==> src/rtl/seven_seg_scanner.sv <==
// seven_seg_scanner
//   Multiplexed seven-segment display driver. Scans NUM_DIGITS digits, one per
//   slot of 2**DIVIDE_LOG2 clock cycles, and dims them with a 16-level PWM.
//   All display inputs are copied into shadow registers once per frame so
//   that changes made mid-frame never tear the displayed value.
//
//   Optional feature: define SEVEN_SEG_LEADING_ZERO_BLANK_EN to blank the hex
//   segments of leading-zero digits (digit 0 always shown, DP still applies).
//
// Ports
//   clock         system clock
//   reset         synchronous, active-high reset
//   data          packed hex nibbles, digit i = data[4i+3:4i]
//   decimalPoint  per-digit decimal point
//   digitEnable   per-digit enable; disabled digits are never driven
//   brightness    PWM level, 0 = 1/16 duty, 15 = full
//   segment       registered segments, bit 7 = DP, bits 6:0 = g..a
//   digit         registered one-hot digit select
//   frameStart    one-cycle pulse after the shadow registers load
module seven_seg_scanner #(
  parameter int NUM_DIGITS         = 4,
  parameter int DIVIDE_LOG2        = 16,
  parameter bit SEGMENT_ACTIVE_LOW = 1'b1,
  parameter bit DIGIT_ACTIVE_LOW   = 1'b1
) (
  input  logic                    clock,
  input  logic                    reset,
  input  logic [4*NUM_DIGITS-1:0] data,
  input  logic [NUM_DIGITS-1:0]   decimalPoint,
  input  logic [NUM_DIGITS-1:0]   digitEnable,
  input  logic [3:0]              brightness,
  output logic [7:0]              segment,
  output logic [NUM_DIGITS-1:0]   digit,
  output logic                    frameStart
);

  localparam int                    IDX_W    = (NUM_DIGITS > 1) ? $clog2(NUM_DIGITS) : 1;
  localparam logic [IDX_W-1:0]      LAST_IDX = IDX_W'(NUM_DIGITS - 1);
  // XOR masks applied to the active-high internal values.
  localparam logic [7:0]            SEG_MASK = {8{SEGMENT_ACTIVE_LOW}};
  localparam logic [NUM_DIGITS-1:0] DIG_MASK = {NUM_DIGITS{DIGIT_ACTIVE_LOW}};

  logic [DIVIDE_LOG2-1:0]  div_count_reg;
  logic [IDX_W-1:0]        digit_index_reg;
  logic                    load_pending_reg;
  logic                    frame_start_reg;
  logic [4*NUM_DIGITS-1:0] shadow_data_reg;
  logic [NUM_DIGITS-1:0]   shadow_dp_reg;
  logic [NUM_DIGITS-1:0]   shadow_en_reg;
  logic [3:0]              shadow_bright_reg;
  logic [7:0]              segment_reg;
  logic [NUM_DIGITS-1:0]   digit_reg;

  logic                    tick;
  logic                    frame_end;
  logic                    shadow_load;
  logic [3:0]              phase;
  logic                    pwm_on;
  logic [NUM_DIGITS-1:0]   digit_sel;
  logic [NUM_DIGITS-1:0]   blank;
  logic [3:0]              cur_nibble;
  logic                    cur_dp;
  logic                    cur_en;
  logic                    cur_blank;
  logic                    digit_active;
  logic [7:0]              segment_next;
  logic [NUM_DIGITS-1:0]   digit_next;

  function automatic logic [6:0] hex_decode(input logic [3:0] nibble);
    logic [6:0] seg;
    case (nibble)
      4'h0:    seg = 7'h3F;
      4'h1:    seg = 7'h06;
      4'h2:    seg = 7'h5B;
      4'h3:    seg = 7'h4F;
      4'h4:    seg = 7'h66;
      4'h5:    seg = 7'h6D;
      4'h6:    seg = 7'h7D;
      4'h7:    seg = 7'h07;
      4'h8:    seg = 7'h7F;
      4'h9:    seg = 7'h6F;
      4'hA:    seg = 7'h77;
      4'hB:    seg = 7'h7C;
      4'hC:    seg = 7'h39;
      4'hD:    seg = 7'h5E;
      4'hE:    seg = 7'h79;
      default: seg = 7'h71;
    endcase
    return seg;
  endfunction

  assign tick        = &div_count_reg;
  assign frame_end   = tick && (digit_index_reg == LAST_IDX);
  // A pending load (set by reset) takes priority so the first frame after
  // reset shows current inputs instead of the cleared shadow.
  assign shadow_load = load_pending_reg || frame_end;
  assign phase       = div_count_reg[DIVIDE_LOG2-1 -: 4];
  assign pwm_on      = (phase <= shadow_bright_reg);

  genvar gi;
  generate
    for (gi = 0; gi < NUM_DIGITS; gi++) begin : g_sel
      assign digit_sel[gi] = (digit_index_reg == IDX_W'(gi));
    end
  endgenerate

`ifdef SEVEN_SEG_LEADING_ZERO_BLANK_EN
  // Digit i is a leading zero when it and every nibble above it are zero.
  assign blank[0] = 1'b0;
  generate
    for (gi = 1; gi < NUM_DIGITS; gi++) begin : g_blank
      assign blank[gi] = ~|shadow_data_reg[4*NUM_DIGITS-1:4*gi];
    end
  endgenerate
`else
  assign blank = '0;
`endif

  always_comb begin
    cur_nibble = 4'h0;
    for (int i = 0; i < NUM_DIGITS; i++) begin
      if (digit_sel[i]) begin
        cur_nibble = shadow_data_reg[4*i +: 4];
      end
    end
  end

  assign cur_dp       = |(shadow_dp_reg & digit_sel);
  assign cur_en       = |(shadow_en_reg & digit_sel);
  assign cur_blank    = |(blank & digit_sel);
  assign digit_active = cur_en && pwm_on;

  always_comb begin
    segment_next = SEG_MASK;
    digit_next   = DIG_MASK;
    if (digit_active) begin
      segment_next = {cur_dp, (cur_blank ? 7'h00 : hex_decode(cur_nibble))} ^ SEG_MASK;
      digit_next   = digit_sel ^ DIG_MASK;
    end
  end

  always_ff @(posedge clock) begin
    if (reset) begin
      div_count_reg     <= '0;
      digit_index_reg   <= '0;
      load_pending_reg  <= 1'b1;
      frame_start_reg   <= 1'b0;
      shadow_data_reg   <= '0;
      shadow_dp_reg     <= '0;
      shadow_en_reg     <= '0;
      shadow_bright_reg <= '0;
      segment_reg       <= SEG_MASK;
      digit_reg         <= DIG_MASK;
    end else begin
      div_count_reg   <= div_count_reg + DIVIDE_LOG2'(1);
      frame_start_reg <= shadow_load;
      segment_reg     <= segment_next;
      digit_reg       <= digit_next;
      if (tick) begin
        digit_index_reg <= frame_end ? '0 : digit_index_reg + IDX_W'(1);
      end
      if (shadow_load) begin
        load_pending_reg  <= 1'b0;
        shadow_data_reg   <= data;
        shadow_dp_reg     <= decimalPoint;
        shadow_en_reg     <= digitEnable;
        shadow_bright_reg <= brightness;
      end
    end
  end

  assign segment    = segment_reg;
  assign digit      = digit_reg;
  assign frameStart = frame_start_reg;

endmodule
==> config.mk <==
export PLATFORM = asap7
export DESIGN_NAME = seven_seg_scanner
export DESIGN_NICKNAME = d
export VERILOG_FILES = /design/src/rtl/seven_seg_scanner.sv
export SDC_FILE = /design/constraint.sdc
export NUM_CORES = 1
export LEC_CHECK = 0
export ABC_AREA = 0
export BUFFER_PORTS_ARGS = -buffer_cell BUFx2_ASAP7_75t_R
export CORE_MARGIN = 1
export CORE_UTILIZATION = 50
export CORNER = WC
export DETAILED_ROUTE_END_ITERATION = 7
export PLACE_DENSITY_LB_ADDON = 0.12
export SLEW_MARGIN = 20
export SYNTH_ARGS = -nofsm -noshare
export SYNTH_HDL_FRONTEND = slang
export SYNTH_SLANG_ARGS = --single-unit
==> constraint.sdc <==
# times in ps, capacitances in fF
create_clock -name clock -period 670 [get_ports clock]
set_input_delay 100.5 -clock clock [delete_from_list [all_inputs] [get_ports clock]]
set_output_delay 100.5 -clock clock [all_outputs]
set_load 2 [all_outputs]
==> results of run 1 <==
==> area by class of cell <==
cell class | count | area (um^2) | area share
Clock buffer | 13 | 1.21 | 0.0269
Timing Repair Buffer | 45 | 3.32 | 0.0740
Tap cell | 66 | 1.92 | 0.0428
Clock inverter | 3 | 0.219 | 0.00487
Multi-Input combinational cell | 183 | 19.6 | 0.437
Sequential cell | 60 | 17.5 | 0.389
Inverter | 26 | 1.15 | 0.0256
==> metrics by stage <==
stage          hold slack (ps)  setup slack [ps]
5_1_grt                   6.02              80.9
3_5_place_dp              98.8               114
3_3_place_gp              96.6               120
4_1_cts                   12.9               104
2_1_floorplan             93.6               183
6_report                  15.5              90.4
==> cell usage after synthesis <==
cell | instances | share of area
BUFx2 | 32 | 0.055
XOR2x2 | 4 | 0.015
AND3x1 | 14 | 0.029
OA211x2 | 38 | 0.11
NAND2x1 | 45 | 0.093
NAND3x1 | 1 | 0.0038
AO32x1 | 1 | 0.0028
OR2x2 | 6 | 0.012
OR4x1 | 9 | 0.022
BUFx3 | 13 | 0.027
OA222x2 | 1 | 0.0042
AND4x1 | 4 | 0.0097
OR3x1 | 10 | 0.021
AO221x1 | 2 | 0.0069
NOR2x1 | 3 | 0.0062
AO22x1 | 1 | 0.0031
BUFx6f | 2 | 0.0069
OA21x2 | 4 | 0.0097
AO21x1 | 3 | 0.0062
OAI21x1 | 4 | 0.011
INVx1 | 26 | 0.027
AO211x2 | 8 | 0.044
AOI22x1 | 1 | 0.0035
OR5x1 | 2 | 0.0055
AND2x2 | 19 | 0.039
AOI211x1 | 2 | 0.0083
BUFx4f | 1 | 0.0028
DFFHQNx1 | 60 | 0.42
MAJx2 | 1 | 0.0031
==> power breakdown <==
part	switching, mW	total, mW	internal (mW)
sequential	0.00252	0.0894	0.0867
combinational	0.00848	0.0198	0.0110
clock	0.0299	0.0539	0.0240
total	0.0409	0.163	0.122
==> per-layer routing <==
metal  vias up  track usage
M1        1078            -
M2        1347        0.144
M3         109        0.115
M4          26       0.0282
M5           0       0.0297
M6           0            0
M7           -            0
==> cell families after synthesis <==
| logic type | synth area share |
|---|---|
| AO/OA/AOI/OAI | 0.205 |
| XOR/XNOR | 0.0152 |
| adder cells (fa/ha/maj) | 0.00311 |
| buffers and inverters | 0.119 |
| flip-flops | 0.415 |
| AND/OR/NAND/NOR | 0.242 |
==> final timing paths <==
path	end	slack, ps	cells past startpoint
setup / recovery	shadow_data_reg[2]	90	6
hold / removal	load_pending_reg	15	1
setup reg to reg	shadow_data_reg[2]	90	6
hold reg to reg	div_count_reg[8]	96	2
==> critical path, stage by stage (launching register included) <==
cell and delay (ps):
DFFHQNx1 110, OR5x1 93, OR5x1 122, OA21x2 51
BUFx5 70, NAND2x1 38, OA211x2 45
==> results.md, run 1 <==
- Commonest non-fill, non-tap cells in the layout: DFFHQNx1 (60), BUFx2 (55), NAND2x1 (45), OA211x2 (38), INVx1 (25)
- CP Data Required Time: 741 ps
- Number of placement rows: 33
- Post-CTS Setup Bufs: 0
- Netlist Area Pre-Place: 42.1 um^2
- Wire length on M2: 265 um
- Detailed Route WL: 614 um
- Largest net degree at the start of global routing: 58
- Total Neg Setup Slack: 0 ps
- Crit start category: flop
- Max clock buf depth: 2
- Post-Place Cells: 380
- Number of CTS-inserted buffers: 9
- Die Area: 125 um^2
- Outcome: complete, no violations
- Vias in the first global route: 2427
- RSZ-0062 raised after global routing: false
- Drt drc: 0
- CTS sink count: 60
- Worst Max-Slew Pin Slew: 210 ps
- Area post-placement: 43.5 um^2
- Htree depth: 3
- Final Cell Area: 45.0 um^2
- Routed wl M3: 269 um
- Top Layer Used: M5
- Dpl hpwl: 421 um
- CP Launch Point: div_count_reg[0]
- Final Hold Viols: 0
- Final critical-path required period: 580 ps
- Fin. max-slew vios: 0
- # diodes: 0
- Worst VDD drop: 0.911 mV
- Synthesis-to-finish area growth: 6.68%
- Pre-antenna DRT Iters: 4
- Final setup viols: 0
- Final net count: 355
- Antenna Nets Post-Route: 0
- Worst hold path class: in2reg
- Utilization of the core after routing: 0.553
- Total power draw: 0.163 mW
- Pwr Density: 3630 nW/um^2
- Via density per instance: 6.46
- Critical Setup Path Class: reg2reg
- Commonest non-fill, non-tap cell in the layout: DFFHQNx1
- Max Fanout on Critical Path: 57
- Gpl congestion: 0.545
- Syn Area/Cell: 0.133 um^2
- Cells after synthesis: 317
- IO Count: 43
- Final cell count without fillers: 396
- Clock skew: 9.15 ps
- Detailed Route Iter0 Violations: 71
- IO Port Bufs: 42
- Worst r2r src: div_count_reg[0]
- Yosys cell types: 29
- Mapped Nets: 347
- Arr. time, crit path: 650 ps
- Pleak: 506 nW
- Register area share after synthesis: 0.415
- Total global-route track usage: 0.0642
- Clock tree from TritonCTS: done
- Die height: 11.2 um
- Synth Warn #: 1
- WL/cell: 1.55 um
- Width of the die: 11.2 um
- Worst-skew pair later-pin latency: 93 ps
- Fin crit share: 0.865
- Global-route wire length before repair: 1030 um
- Fill count: 451
- Total gr overflow: 0
- Resized Gates After CTS: 0
- WL M4: 57 um
- Clock root cell: BUFx2
- Hold wc startpoint: reset
- Hold Buf Count CTS: 0
- Max cap viols: 0
- Setup crit end kind: flop
- Initial core utilization: 0.518
- Vias: 2560
- Fmax: 1730 MHz
- Worst-path clk slew: 49 ps
- Share of cells above drive strength 1: 0.433
- Post-synthesis sequential element count: 60
- Worst relative slew slack: 0.345
- Core ar.: 81.3 um^2
Note: power is estimated with default switching activity, not from simulation.
==> run 2, diff against run 1 <==
==> constraint.sdc (replaced) <==
# times in ps, capacitances in fF
create_clock -name clock -period 670 [get_ports clock]
set_input_delay 134 -clock clock [delete_from_list [all_inputs] [get_ports clock]]
set_output_delay 134 -clock clock [all_outputs]
set_load 2 [all_outputs]
==> run 2 against run 1 <==
Net effect: flip-flop and latch count unchanged; via count about the same; worst hold slack better by 36 ps; largest power group unchanged; critical endpoint is now shadow_en_reg[1]; clock power up 4.6%; critical path depth unchanged; register-to-register slack better by 51 ps; non-clock buffer count up 3; die area unchanged; total power up 1.7%; first-iteration DRC count up 18%.
==> results.md, run 2 (synthesis gave the netlist of run 1 again) <==
- Die Area: 125 um^2 (unchanged)
- Hold wc startpoint: reset
- Worst path slowest cell: DFFHQNx1
- Post-Place Cells: 383 (+0.79%)
- Worst hold path class: in2reg
- Die height: 11.2 um (unchanged)
- Final net count: 358 (+0.85%)
- Clock root cell: BUFx2
- CTS sink count: 60 (unchanged)
- Width of the die: 11.2 um (unchanged)
- Final critical-path required period: 528 ps (-51.4 ps)
- Final Cell Area: 45.3 um^2 (+0.68%)
- Worst-skew pair later-pin latency: 91 ps (-2 ps)
- Via density per instance: 6.44 (-0.42%)
- Detailed Route Iter0 Violations: 84 (+18%)
- Total Neg Setup Slack: 0 ps (unchanged)
- Final cell count without fillers: 398 (+0.51%)
- Total global-route track usage: 0.0664 (+0.00221)
- Global-route wire length before repair: 1080 um (+4.7%)
- Pre-antenna DRT Iters: 4 (unchanged)
- Vias in the first global route: 2466 (+1.6%)
- Final Hold Viols: 0 (unchanged)
- Worst VDD drop: 1.20 mV (+32%)
- Core ar.: 81.3 um^2 (unchanged)
- Final setup viols: 0 (unchanged)
- CP Data Required Time: 738 ps (-3 ps)
- # diodes: 0 (unchanged)
- Post-CTS Setup Bufs: 0 (unchanged)
- Setup crit end kind: flop
- Initial core utilization: 0.518 (unchanged)
- Share of cells above drive strength 1: 0.437 (+0.00341)
- Vias: 2562 (+0.078%)
- WL M4: 56 um (-1.8%)
- IO Count: 43 (unchanged)
- Detailed Route WL: 625 um (+1.8%)
- Worst Max-Slew Pin Slew: 208 ps (-1.30 ps)
- Crit start category: flop
- IO Port Bufs: 42 (unchanged)
- Outcome: complete, no violations
- Post-Place Worst Slack: 151 ps (+38.0 ps)
- Fin. max-slew vios: 0 (unchanged)
- CP Launch Point: div_count_reg[0]
- Post-route worst setup slack: 142 ps (+51.4 ps)
- Resized Gates After CTS: 0 (unchanged)
- Fin crit share: 0.788 (-0.0767)
- Worst r2r src: div_count_reg[0]
- RSZ-0062 raised after global routing: false
- Hold Buf Count CTS: 0 (unchanged)
- Max clock buf depth: 2 (unchanged)
- Number of placement rows: 33 (unchanged)
- Max Fanout on Critical Path: 15 (-74%)
- Worst-path clk slew: 45 ps (-3 ps)
- Clock skew: 7.98 ps (-1.18 ps)
- Wire length on M2: 280 um (+5.7%)
- GR Layer Usage M4: 0.0321 (+0.00390)
- Grt M2 use: 0.153 (+0.00895)
- M3 global-route usage: 0.115 (+0.000249)
- Number of CTS-inserted buffers: 9 (unchanged)
- Worst relative slew slack: 0.349 (+0.00407)
- Critical Setup Path Class: reg2reg
- CP max stage delay: 109 ps (-13 ps)
- Cell mode on critical path: OR5x1
- Crit path cell chain: OR5x1, OR5x1, OA21x2, BUFx2, NAND2x1, OA211x2
- Drt drc: 0 (unchanged)
- Htree depth: 3 (unchanged)
- Largest net degree at the start of global routing: 47 (-19%)
- Clock tree from TritonCTS: done
- GRT busiest layer: M2
- Max cap viols: 0 (unchanged)
- Dpl hpwl: 434 um (+3.3%)
- Hold slack: 51.2 ps (+35.7 ps)
- Area post-placement: 43.8 um^2 (+0.57%)
- Antenna Nets Post-Route: 0 (unchanged)
- Commonest non-fill, non-tap cell in the layout: DFFHQNx1
- Pwr Density: 3660 nW/um^2 (+0.97%)
- Total gr overflow: 0 (unchanged)
- Gpl congestion: 0.548 (+0.62%)
- WL/cell: 1.57 um (+1.3%)
- Pleak: 512 nW (+1.2%)
- Fmax: 1890 MHz (+9.7%)
- Arr. time, crit path: 596 ps (-54 ps)
- Routed wl M3: 265 um (-1.5%)
- Synthesis-to-finish area growth: 7.41%
- Commonest non-fill, non-tap cells in the layout: DFFHQNx1 (60), BUFx2 (59), NAND2x1 (45), OA211x2 (38), INVx1 (25)
- Fill count: 459 (+1.8%)
## run 2: cell types whose count changed in the layout (fill, tap and decap cells not counted), sizes merged
cell / change
BUF: +5
INV: -3
## run 2: final cells by class
| cell class | count | area (um^2) | share of cell area |
|---|---|---|---|
| Tap cell | 66 | 1.92 | 0.0425 |
| Inverter | 26 | 1.15 | 0.0255 |
| Clock buffer | 15 | 1.49 | 0.0329 |
| Sequential cell | 60 | 17.5 | 0.387 |
| Timing Repair Buffer | 48 | 3.57 | 0.0789 |
| Multi-Input combinational cell | 183 | 19.6 | 0.434 |
## run 2: worst paths after layout
kind                      end  slack [ps]  cells after the start
max          shadow_en_reg[1]         142                      6
min          load_pending_reg          51                      1
max reg2reg  shadow_en_reg[1]         142                      6
min reg2reg  div_count_reg[8]          97                      2
## run 2: stage by stage
stage	utilization	power, mW
2_1_floorplan	-	0.112
6_report	0.557	0.166
5_1_grt	0.557	0.171
4_1_cts	0.557	0.167
3_5_place_dp	0.538	0.113
3_3_place_gp	0.538	0.113
## run 2: layer usage
metal / part of all wire / vias to the layer above
M7: 0 / -
M6: 0 / 0
M5: 0.037 / 0
M4: 0.090 / 24
M3: 0.42 / 97
M2: 0.45 / 1358
M1: - / 1083
## run 2: worst max-delay path, delay by kind of cell, from the launching register on
kind / cells / cell delay [ps]
flip-flops: 1 / 109
buffers and inverters: 1 / 72
AO/OA/AOI/OAI: 2 / 114
AND/OR/NAND/NOR: 3 / 204
## run 2: where the power goes
part	internal [mW]	switching, mW	leakage (nW)
Sequential	0.0867	0.00253	172
Combinational	0.0110	0.00856	316
Clock	0.0285	0.0279	24.0
Total	0.126	0.0390	512
